File: config.mk
export PLATFORM = asap7
export DESIGN_NAME = fp_add_stage
export DESIGN_NICKNAME = d
export VERILOG_FILES = /design/src/rtl/fp_add_stage.sv
export SDC_FILE = /design/constraint.sdc
export NUM_CORES = 1
export LEC_CHECK = 0
export ABC_CLOCK_PERIOD_IN_PS = 1050
export BUFFER_PORTS_ARGS = -buffer_cell BUFx2_ASAP7_75t_R
export CELL_PAD_IN_SITES_DETAIL_PLACEMENT = 2
export CELL_PAD_IN_SITES_GLOBAL_PLACEMENT = 2
export CORE_ASPECT_RATIO = 2
export CORE_UTILIZATION = 43
export CORNER = BC
export DETAILED_ROUTE_END_ITERATION = 8
export PLACE_DENSITY_LB_ADDON = 0.1
export SKIP_CTS_REPAIR_TIMING = 1
export SLEW_MARGIN = 25
export SYNTH_ARGS = -nofsm -noshare
export SYNTH_HDL_FRONTEND = slang
export SYNTH_SLANG_ARGS = --single-unit
File: constraint.sdc
# times in ps, capacitances in fF
create_clock -name clk -period 1050 [get_ports clk]
set_input_delay 262.5 -clock clk [delete_from_list [all_inputs] [get_ports clk]]
set_output_delay 262.5 -clock clk [all_outputs]
set_load 5 [all_outputs]
File: src/rtl/fp_add_stage.sv
// Four-stage IEEE-754 single-precision adder: unpack/compare, align, add, normalize/round.
// Denormals flush to zero and the result is rounded to nearest, ties to even.
module fp_add_stage #(
  parameter int LATENCY = 4
) (
  input  logic        clk,
  input  logic        GlobalReset,
  input  logic        srdyi,
  input  logic [31:0] add1_i,
  input  logic [31:0] add2_i,
  output logic [31:0] sum_o,
  output logic        srdyo,
  output logic [31:0] add_prev,
  output logic        busy
);

  // Handshake: srdyi high at a rising edge means the operands are taken on that
  // edge (there is no stall). srdyo is a one-cycle pulse marking sum_o as new.
  // Results come out in input order.

  function automatic logic [4:0] lzc27(input logic [26:0] v);
    lzc27 = 5'd27;
    for (int i = 0; i < 27; i++) begin
      if (v[i]) lzc27 = 5'(26 - i);
    end
  endfunction

  logic [LATENCY-1:0] vld;

  // S1 unpack / compare
  logic        a_s, b_s, a_nan, b_nan, a_inf, b_inf, a_big;
  logic [23:0] a_m, b_m;
  logic        spec_n;
  logic [31:0] spec_val_n;

  always_comb begin
    a_s   = add1_i[31];
    b_s   = add2_i[31];
    a_m   = (add1_i[30:23] == 8'd0) ? 24'd0 : {1'b1, add1_i[22:0]};
    b_m   = (add2_i[30:23] == 8'd0) ? 24'd0 : {1'b1, add2_i[22:0]};
    a_nan = (add1_i[30:23] == 8'hFF) && (add1_i[22:0] != 23'd0);
    b_nan = (add2_i[30:23] == 8'hFF) && (add2_i[22:0] != 23'd0);
    a_inf = (add1_i[30:23] == 8'hFF) && (add1_i[22:0] == 23'd0);
    b_inf = (add2_i[30:23] == 8'hFF) && (add2_i[22:0] == 23'd0);
    a_big = {add1_i[30:23], a_m} >= {add2_i[30:23], b_m};
    spec_n     = 1'b0;
    spec_val_n = 32'd0;
    if (a_nan || b_nan || (a_inf && b_inf && (a_s != b_s))) begin
      spec_n     = 1'b1;
      spec_val_n = 32'h7FC0_0000;
    end else if (a_inf) begin
      spec_n     = 1'b1;
      spec_val_n = {a_s, 8'hFF, 23'd0};
    end else if (b_inf) begin
      spec_n     = 1'b1;
      spec_val_n = {b_s, 8'hFF, 23'd0};
    end
  end

  logic        s1_sign, s1_sub, s1_spec;
  logic [7:0]  s1_e, s1_diff;
  logic [23:0] s1_mb, s1_ms;
  logic [31:0] s1_spec_val;

  always_ff @(posedge clk) begin
    s1_sign     <= a_big ? a_s : b_s;
    s1_sub      <= a_s != b_s;
    s1_e        <= a_big ? add1_i[30:23] : add2_i[30:23];
    s1_diff     <= a_big ? (add1_i[30:23] - add2_i[30:23]) : (add2_i[30:23] - add1_i[30:23]);
    s1_mb       <= a_big ? a_m : b_m;
    s1_ms       <= a_big ? b_m : a_m;
    s1_spec     <= spec_n;
    s1_spec_val <= spec_val_n;
  end

  // S2 align: 24 mantissa bits + guard + round in a 26-bit window, the rest ORed into sticky
  logic [49:0] sh;
  logic [26:0] ms_al;

  always_comb begin
    sh = {s1_ms, 26'd0} >> s1_diff;
    if (s1_diff >= 8'd26) ms_al = {26'd0, |s1_ms};
    else                  ms_al = {sh[49:24], |sh[23:0]};
  end

  logic        s2_sign, s2_sub, s2_spec;
  logic [7:0]  s2_e;
  logic [26:0] s2_mb, s2_ms;
  logic [31:0] s2_spec_val;

  always_ff @(posedge clk) begin
    s2_sign     <= s1_sign;
    s2_sub      <= s1_sub;
    s2_e        <= s1_e;
    s2_mb       <= {s1_mb, 3'b000};
    s2_ms       <= ms_al;
    s2_spec     <= s1_spec;
    s2_spec_val <= s1_spec_val;
  end

  // S3 add; the larger magnitude is always on the left, so the difference never goes negative
  logic        s3_sign, s3_sub, s3_spec;
  logic [7:0]  s3_e;
  logic [27:0] s3_sum;
  logic [31:0] s3_spec_val;

  always_ff @(posedge clk) begin
    s3_sign     <= s2_sign;
    s3_sub      <= s2_sub;
    s3_e        <= s2_e;
    s3_sum      <= s2_sub ? ({1'b0, s2_mb} - {1'b0, s2_ms}) : ({1'b0, s2_mb} + {1'b0, s2_ms});
    s3_spec     <= s2_spec;
    s3_spec_val <= s2_spec_val;
  end

  // S4 normalize / round / pack
  logic [4:0]        lz;
  logic [26:0]       norm;
  logic signed [9:0] exp_n, exp_r;
  logic              round_up;
  logic [24:0]       rnd;
  logic [22:0]       mant;
  logic [31:0]       res;

  always_comb begin
    lz    = lzc27(s3_sum[26:0]);
    norm  = s3_sum[26:0] << lz;
    exp_n = $signed({2'b00, s3_e}) - $signed({5'd0, lz});
    if (s3_sum[27]) begin
      norm  = {s3_sum[27:2], s3_sum[1] | s3_sum[0]};
      exp_n = $signed({2'b00, s3_e}) + 10'sd1;
    end
    round_up = norm[2] & (norm[1] | norm[0] | norm[3]);
    rnd      = {1'b0, norm[26:3]} + {24'd0, round_up};
    mant     = rnd[22:0];
    exp_r    = exp_n;
    if (rnd[24]) begin
      mant  = rnd[23:1];
      exp_r = exp_n + 10'sd1;
    end
    if (s3_spec)                res = s3_spec_val;
    else if (s3_sum == 28'd0)   res = {s3_sub ? 1'b0 : s3_sign, 31'd0};
    else if (exp_r >= 10'sd255) res = {s3_sign, 8'hFF, 23'd0};
    else if (exp_r <= 10'sd0)   res = {s3_sign, 31'd0};
    else                        res = {s3_sign, exp_r[7:0], mant};
  end

  logic [31:0] s4_res;

  always_ff @(posedge clk) begin
    s4_res <= res;
  end

  // Valid bits and the output register are the only state that sees reset
  always_ff @(posedge clk or negedge GlobalReset) begin
    if (!GlobalReset) begin
      vld      <= '0;
      srdyo    <= 1'b0;
      sum_o    <= 32'd0;
      add_prev <= 32'd0;
    end else begin
      vld   <= {vld[LATENCY-2:0], srdyi};
      srdyo <= vld[LATENCY-1];
      if (vld[LATENCY-1]) begin
        sum_o    <= s4_res;
        add_prev <= s4_res;
      end
    end
  end

  assign busy = |vld;

endmodule

==> flow_summary.toml, run 1 <==
[sta]
skew_ps = 8.07
clock.fmax_mhz = 1310
setup_violations = 0
hold_viol = 0
setup_slack_ps = 287
fin_crit_sh = 0.727
maxSlewHeadroom = 0.357
slew_violations = 0
hold_ws_ps = 25.7
fin_crit_ps = 763
grt_setup_unrepaired = "no"
setup_tns_ps = 0
worst_slew_pin_slew_ps = 206

[die]
die_h_um = 35.6
rows = 124
core_um2 = 562
dieWidth_um = 18.8
io_pins = 133
start_util = 0.433
design.die.area_um2 = 671

[synth]
yosys.area.top_type = "DFFHQNx1"
yosys_warnings = 1
synthCells = 2016
syn_avg_cell_area_um2 = 0.121
ys_ff_latch = 243
syn-cell-area_um2 = 243
ys_types = 49
yosysSeqAreaShare = 0.304
async_flop_share = 0.152
yosysTopAreaCellShare = 0.247
ys.flop_type = "DFFHQNx1"
synthTopCellsByCount = "INVx1, DFFHQNx1, AO21x1, BUFx2, NAND2x1"
synthMostInstantiatedCell = "INVx1"
yosys-top-cells-area = "DFFHQNx1, AO21x1, DFFASRHQNx1"

[layout]
drive_gt1_frac = 0.370
fin_area_um2 = 257
n_antenna_cell = 0
area_growth_pct = 5.44
fillerInstances = 3677
nets = 2114

[grt]
grt_pass1_wl_mm = 10.1
overflow = 0
grt_max_degree = 72
grt_use_total = 0.120
grt_pass1_vias = 18000

[worst_setup_path]
r2r-end = "s4_res[13]$_SDFF_PP0_"
reg2reg_slack_ps = 301
path_class = "input pin to flip-flop"
cp-end-kind = "flip-flop"
cp.arrival_ps = 817
rr_startpoint = "s3_sum[26]$_DFF_P_"
crit_fanout = 71
cp.required_ps = 1103
critPathLaunchType = "input pin"
worstRegToRegCells = 15

[route]
first_pass_iters = 4
ant_nets = 0
routed_wl_mm = 6.82
vias = 17500
routed_via_density = 7.60
remaining_drc_errors = 0
routedWlPerCell_um = 2.96
drt_iter0_drc = 357

[power_and_ir_drop]
peakVddDrop_uv = 1630
power_mw = 1.64
power_density_mw_per_mm2 = 6370
p_leak_nw = 163

[cts]
clkSinkCount = 243
cts_root_buf = "BUFx8"
path_clk_slew_ps = 14
cts.path.max_buffers = 3
cts_tree = "done"
numCtsBuffers = 14
htree_levels = 1
clock_latency_ps = 67

[flow_run]
maxCapViolations = 0

[place]
routabilityCongestion = 0.645
portBuffers = 132
dpl_worst_slack_ps = 220
dpl-instance-area_um2 = 251
dpl.hpwl_mm = 5.81

[hold_path]
holdPathStages = 1
hp-start = "s1_spec_val[29]$_SDFF_PP1_"
whs_endpoint = "s2_spec_val[30]$_DFF_P_"
hold_class = "flip-flop to flip-flop"

[run_status]
status = "complete, no violations"
==> area by class of cell <==
cell class | instances | area (um^2) | area share
clock buffer | 21 | 5.47 | 0.0213
multi-input combinational | 1388 | 147 | 0.573
timing repair buffer | 145 | 11.0 | 0.0429
sequential | 243 | 74.1 | 0.289
clock inverter | 3 | 0.525 | 0.00205
tap | 248 | 7.23 | 0.0282
inverter | 217 | 9.54 | 0.0372
tie | 37 | 1.62 | 0.00631
==> logic make-up (layout without fill, tap and decap cells) <==
family | Yosys count | after routing | share of synthesized area
other | 1 | 37 | 0.000180
adder cells (fa/ha/maj) | 47 | 47 | 0.0256
AO/OA/AOI/OAI | 544 | 544 | 0.253
buffers and inverters | 384 | 386 | 0.0909
flip-flops | 243 | 243 | 0.304
AND/OR/NAND/NOR | 705 | 705 | 0.266
XOR/XNOR | 92 | 92 | 0.0606
==> power breakdown <==
group | total [mW] | switching [mW] | internal (mW) | leakage [nW]
clock network | 0.273 | 0.126 | 0.147 | 5.66
logic | 0.809 | 0.411 | 0.398 | 121
registers | 0.553 | 0.0881 | 0.465 | 36.2
==> worst max-delay path: stages <==
cell and delay [ps]:
BUFx2 18, OR4x1 28, OR5x1 98, AO21x1 38
AO32x1 23, AO221x1 23, AO21x1 17, MAJx2 20
AO221x1 22, AO22x1 18, AO21x1 15, AO22x1 20
AOI22x1 11, OA21x2 24, OA21x2 90, NOR2x1 26
AO21x1 22, XOR2x2 25
==> registers in the layout, summed over array words and instances, names as in the netlist, 4 cells and up <==
register  count
s2_ms        27
s3_sum       28
add_prev     32
s1_mb        24
s1_diff       8
s4_res       32
s1_e          8
s2_e          8
s2_mb        24
s3_e          8
vld           4
s1_ms        24
==> layer usage <==
metal / GRT usage / vias to the layer above / routed length, um
M7: 0 / - / 0
M6: 0 / 0 / 0
M5: 0.0545 / 0 / 450
M4: 0.0153 / 170 / 204
M3: 0.339 / 540 / 4410
M2: 0.158 / 9787 / 1760
M1: - / 6991 / -
==> worst max-delay path by stage <==
stage,from,slack (ps),end
2_1_floorplan,add1_i[23],406,s1_mb[10]$_DFF_P_
3_3_place_gp,add1_i[24],217,s1_diff[5]$_DFF_P_
3_5_place_dp,add1_i[24],220,s1_diff[6]$_DFF_P_
4_1_cts,add1_i[24],291,s1_diff[6]$_DFF_P_
5_1_grt,add1_i[24],275,s1_diff[6]$_DFF_P_
6_report,add1_i[24],287,s1_diff[6]$_DFF_P_
==> cell usage in the layout, fill, tap and decap left out, drive strengths merged, types with 9 or more instances in the layout <==
cell type,n
AND2,136
AND3,119
AND4,36
AND5,11
AO21,188
AO22,20
AO221,22
AO32,28
AOI21,19
BUF,166
DFFASRHQN,37
DFFHQN,206
INV,219
MAJ,46
NAND2,147
NOR2,50
OA21,112
OA211,68
OA22,9
OA31,14
OAI21,28
OR2,67
OR3,66
OR4,49
OR5,15
TIEHI,37
XNOR2,52
XOR2,40
==> per-stage QoR <==
stage          utilization  std cells
6_report             0.456       2302
5_1_grt              0.456       2302
4_1_cts              0.456       2302
3_5_place_dp         0.446       2278
3_3_place_gp         0.445       2276
2_1_floorplan            -       2052
Power figures use the tool's default switching activity.
==> run 2, diff against run 1 <==
- ABC_AREA: not set -> 1
- ABC_CLOCK_PERIOD_IN_PS: 1050 -> 777
- CORE_UTILIZATION: 43 -> 40
- clock period: 1050 -> 777 ps (I/O delays scaled with it)
==> run 2 against run 1 <==
  * Sequential cell count did not move
  * Combinational power rose by 52%
  * Clock skew rose by 0.26 ps
  * Final cell count rose by 12%
  * Critical path depth rose by 18
  * Clock power rose by 33%
  * Worst hold slack got worse by 1.5 ps
  * Via count barely moved
  * Total power rose by 43%
  * Global-route usage fell by 1.2 points
  * Sequential power rose by 36%
  * Critical path type is now flip-flop to flip-flop
  * Largest cell class unchanged
==> flow_summary.toml, run 2 <==
[worst_setup_path]
worstRegToRegCells = 36
cpLargestDelayFamily = "compound AO/OA/AOI/OAI gates"
critPathLaunchType = "flip-flop"
max_stage_delay_ps = 60
cp_num_cells = 36
crit_top_cell = "OAI21x1"
cp.required_ps = 834
path_class = "flip-flop to flip-flop"
crit_fanout = 14
crit_slowest_cell = "DFFHQNx1"
cp-end-kind = "flip-flop"
critPathBufInv = 6
cp.arrival_ps = 783

[flow_run]
maxCapViolations = 0

[synth]
yosysSeqAreaShare = 0.284
ys_types = 47
syn-cell-area_um2 = 261
yosys-top-cells-area = "DFFHQNx1, NOR2x1, AO21x1"
ys.flop_type = "DFFHQNx1"
yosys_warnings = 1
async_flop_share = 0.152
ys_ff_latch = 243
synthTopCellsByCount = "INVx1, NOR2x1, AO21x1, DFFHQNx1, AND2x2"
syn_avg_cell_area_um2 = 0.117
yosys.area.top_type = "DFFHQNx1"
yosysTopAreaCellShare = 0.230
synthCells = 2237
synthMostInstantiatedCell = "INVx1"

[die]
start_util = 0.403
core_um2 = 648
design.die.area_um2 = 765
rows = 133
die_h_um = 38.1
io_pins = 133
dieWidth_um = 20.1

[route]
remaining_drc_errors = 0
drt_iter0_drc = 191
routed_wl_mm = 6.83
vias = 17500
ant_nets = 0
routedWlPerCell_um = 2.64
first_pass_iters = 4
routed_via_density = 6.76

[cts]
clkSinkCount = 243
htree_levels = 1
cts_tree = "done"
path_clk_slew_ps = 16
cts_root_buf = "BUFx8"
cts.path.max_buffers = 3
clock_latency_ps = 69
numCtsBuffers = 14

[sta]
fin_crit_ps = 726
clock.fmax_mhz = 1380
hold_viol = 0
setup_violations = 0
grt_setup_unrepaired = "no"
skew_ps = 8.34
maxSlewHeadroom = 0.373
worst_slew_pin_slew_ps = 201
setup_slack_ps = 51.0
slew_violations = 0
fin_crit_sh = 0.934
hold_ws_ps = 24.2
setup_tns_ps = 0

[power_and_ir_drop]
power_density_mw_per_mm2 = 8480
peakVddDrop_uv = 2210
power_mw = 2.34
p_leak_nw = 168

[grt]
grt_max_degree = 94
grt_pass1_wl_mm = 10.3
m4_usage = 0.0136
grt_use_total = 0.109
grtUsagem3 = 0.321
m2_usage = 0.139
overflow = 0
grt_pass1_vias = 18700
top_usage_layer = "M3"

[layout]
drive_gt1_frac = 0.244
fillerInstances = 4205
regArea_um2 = 74.1
nets = 2378
multi_input_area_um2 = 160
most-common-layout-cells = "INVx1, NOR2x1, AO21x1, DFFHQNx1, AND2x2"
n_antenna_cell = 0
area_growth_pct = 5.83
top_regs = "add_prev x32, s4_res x32, s3_sum x28"
layout_commonest_cell = "INVx1"

[place]
dpl.hpwl_mm = 6.08
dpl_worst_slack_ps = 54.0
routabilityCongestion = 0.620
portBuffers = 132

[hold_path]
hold_class = "flip-flop to flip-flop"
holdPathStages = 1

[run_status]
status = "complete, no violations"
run 2: path summary, 6_finish.rpt:
check	slack [ps]	from	end
hold reg to reg	24	s1_mb[18]$_DFF_P_	s2_mb[21]$_DFF_P_
setup reg to reg	51	s3_sum[1]$_DFF_P_	s4_res[9]$_SDFF_PP0_
max in group asynchronous	594	GlobalReset	add_prev[12]$_DFFE_PN0P_
setup / recovery	51	s3_sum[1]$_DFF_P_	s4_res[9]$_SDFF_PP0_
hold / removal	24	s1_mb[18]$_DFF_P_	s2_mb[21]$_DFF_P_
min in group asynchronous	139	GlobalReset	add_prev[25]$_DFFE_PN0P_
run 2: power breakdown:
part | internal [mW] | leakage (nW) | switching (mW) | total, mW
Combinational | 0.512 | 127 | 0.714 | 1.23
Sequential | 0.637 | 35.9 | 0.115 | 0.752
Clock | 0.186 | 5.51 | 0.178 | 0.364
Total | 1.33 | 168 | 1.01 | 2.34
run 2: routing by layer:
metal / up-vias / routed length [um]
M1: 7328 / -
M2: 9680 / 1710
M3: 360 / 4650
M4: 110 / 189
M5: 0 / 283
M6: 0 / 0
M7: - / 0
run 2: cell families after synthesis:
logic type               count (synthesis)  share of synthesized area
AND/OR/NAND/NOR                        783                      0.291
AO/OA/AOI/OAI                          642                      0.260
buffers and inverters                  464                      0.104
flip-flops                             243                      0.284
XOR/XNOR                                79                     0.0485
adder cells (fa/ha/maj)                 25                     0.0128
other                                    1                   0.000168
run 2: cell type report:
class	instances	area share
multi-input combinational	1529	0.579
sequential	243	0.268
inverter	322	0.0518
tap	266	0.0281
tie	37	0.00586
clock buffer	19	0.0179
timing repair buffer	163	0.0457
clock inverter	5	0.00385
run 2: through the flow:
stage / utilization / instance area, um^2 / cells
global placement: 0.417 / 270 / 2560
CTS: 0.427 / 276 / 2584
detailed placement: 0.417 / 270 / 2560
global route: 0.427 / 276 / 2584
finish: 0.427 / 276 / 2584
floorplan: - / 263 / 2273
==> run 3, diff against run 2 <==
- ABC_CLOCK_PERIOD_IN_PS: 777 -> 767
- CORE_UTILIZATION: 40 -> 39
- clock period: 777 -> 767 ps (I/O delays scaled with it)
==> run 3 against run 2 <==
  * Count of clock-buffer cells in the layout is 3 lower
  * Maximum frequency rose by 6.4%
  * Critical path depth unchanged
  * Global-route usage fell by 0.22 points
  * Via count is essentially flat
  * Largest power group unchanged
  * Non-clock buffer count up 9
  * Total power grew 0.48%
  * Sequential share of layout area about the same
  * Wire length down 0.12%
==> flow_summary.toml, run 3 (same netlist as run 2, synthesis figures left out) <==
[worst_setup_path]
path_class = "flip-flop to flip-flop"
cp.required_ps = 828
critPathLaunchType = "flip-flop"
crit_slowest_cell = "DFFHQNx1"
cpLargestDelayFamily = "simple AND/OR/NAND/NOR gates"
cp-end-kind = "flip-flop"
critPathBufInv = 6
max_stage_delay_ps = 60
crit_top_cell = "OAI21x1"
crit_fanout = 14
cp.arrival_ps = 743

[place]
dpl-instance-area_um2 = 271
routabilityCongestion = 0.640
dpl_worst_slack_ps = 81.5
dpl.hpwl_mm = 6.08
portBuffers = 132

[sta]
clock.fmax_mhz = 1470
fin_crit_sh = 0.889
setup_violations = 0
grt_setup_unrepaired = "no"
fin_crit_ps = 682
worst_slew_pin_slew_ps = 206
skew_ps = 7.87
setup_slack_ps = 84.9
slew_violations = 0
setup_tns_ps = 0
maxSlewHeadroom = 0.356
hold_viol = 0

[grt]
overflow = 0
grt_pass1_vias = 18900
grt_max_degree = 94
grt_use_total = 0.106
grt_pass1_wl_mm = 10.3

[power_and_ir_drop]
switching_share = 0.433
power_mw = 2.35
switchingPower_mw = 1.02
power_density_mw_per_mm2 = 8520
seqPwrFrac = 0.319
peakVddDrop_uv = 2260
power_frac_clock = 0.145
combinationalPowerShare = 0.537
p_leak_nw = 168
internal-power_mw = 1.33

[cts]
path_clk_slew_ps = 18
cts.path.max_buffers = 3
htree_levels = 1
cts_tree = "done"
cts_root_buf = "BUFx8"
clkSinkCount = 243
clock_latency_ps = 68
numCtsBuffers = 13

[flow_run]
maxCapViolations = 0

[layout]
n_antenna_cell = 0
drive_gt1_frac = 0.246
most-common-layout-cells = "INVx1, NOR2x1, AO21x1, DFFHQNx1, AND2x2"
nets = 2386
layout_commonest_cell = "INVx1"
area_growth_pct = 5.86
post-route-util = 0.415
fin_area_um2 = 276
top_regs = "add_prev x32, s4_res x32, s3_sum x28"
fillerInstances = 4311

[route]
routed_wl_mm = 6.82
first_pass_iters = 4
ant_nets = 0
routed_via_density = 6.74
routedWlPerCell_um = 2.63
drt_iter0_drc = 228
vias = 17500
remaining_drc_errors = 0

[die]
design.die.area_um2 = 783
die_h_um = 38.6
rows = 135
core_um2 = 665
io_pins = 133
start_util = 0.392
dieWidth_um = 20.3

[run_status]
status = "complete, no violations"

[hold_path]
hold_class = "flip-flop to flip-flop"
[run 3: area by class of cell]
cell class,instances,area (um^2),share of cell area
well taps,270,7.87,0.0285
multi-input cells,1529,160,0.579
inverters,322,14.3,0.0518
flip-flops and latches,243,74.1,0.268
clock inverters,6,0.875,0.00317
repair buffers,172,13.4,0.0483
tie cells,37,1.62,0.00586
clock buffers,16,4.36,0.0158
[run 3: per-stage QoR]
step / std cells / hold WS [ps]
floorplan: 2273 / 28.2
global route: 2595 / 26.4
finish: 2595 / 25.2
CTS: 2595 / 25.3
global placement: 2573 / 28.2
detailed placement: 2573 / 28.7
[run 3: worst paths after layout]
| kind | startpoint | end | slack [ps] | depth (start not counted) |
|---|---|---|---|---|
| min in group asynchronous | GlobalReset | add_prev[24]$_DFFE_PN0P_ | 137 | 1 |
| hold reg to reg | s1_mb[19]$_DFF_P_ | s2_mb[22]$_DFF_P_ | 25 | 1 |
| setup / recovery | s3_sum[1]$_DFF_P_ | s4_res[6]$_SDFF_PP0_ | 85 | 36 |
| max in group asynchronous | GlobalReset | add_prev[5]$_DFFE_PN0P_ | 587 | 1 |
| setup reg to reg | s3_sum[1]$_DFF_P_ | s4_res[6]$_SDFF_PP0_ | 85 | 36 |
| hold / removal | s1_mb[19]$_DFF_P_ | s2_mb[22]$_DFF_P_ | 25 | 1 |
[run 3: worst reg2reg max path, delay by kind of cell, from the launching register on]
kind | cells | stage delay [ps]
flops | 1 | 60
xor+xnor | 1 | 28
simple gates | 13 | 266
compound gates | 15 | 197
buf+inv | 6 | 105
fa+ha+maj | 1 | 23
[run 3: power groups by stage]
stage	clock [mW]	combinational, mW	sequential, mW
2_1_floorplan	0	1.14	0.717
3_3_place_gp	0	1.26	0.765
3_5_place_dp	0	1.27	0.767
4_1_cts	0.349	1.27	0.752
5_1_grt	0.360	1.32	0.756
6_report	0.341	1.26	0.750
[run 3: routing by layer]
| metal | vias up | track usage | wire length (um) | part of all wire |
|---|---|---|---|---|
| M5 | 0 | 0.0423 | 387 | 0.057 |
| M7 | - | 0 | 0 | 0 |
| M6 | 0 | 0 | 0 | 0 |
| M2 | 9614 | 0.139 | 1690 | 0.25 |
| M3 | 408 | 0.306 | 4540 | 0.67 |
| M1 | 7342 | - | - | - |
| M4 | 129 | 0.0117 | 199 | 0.029 |
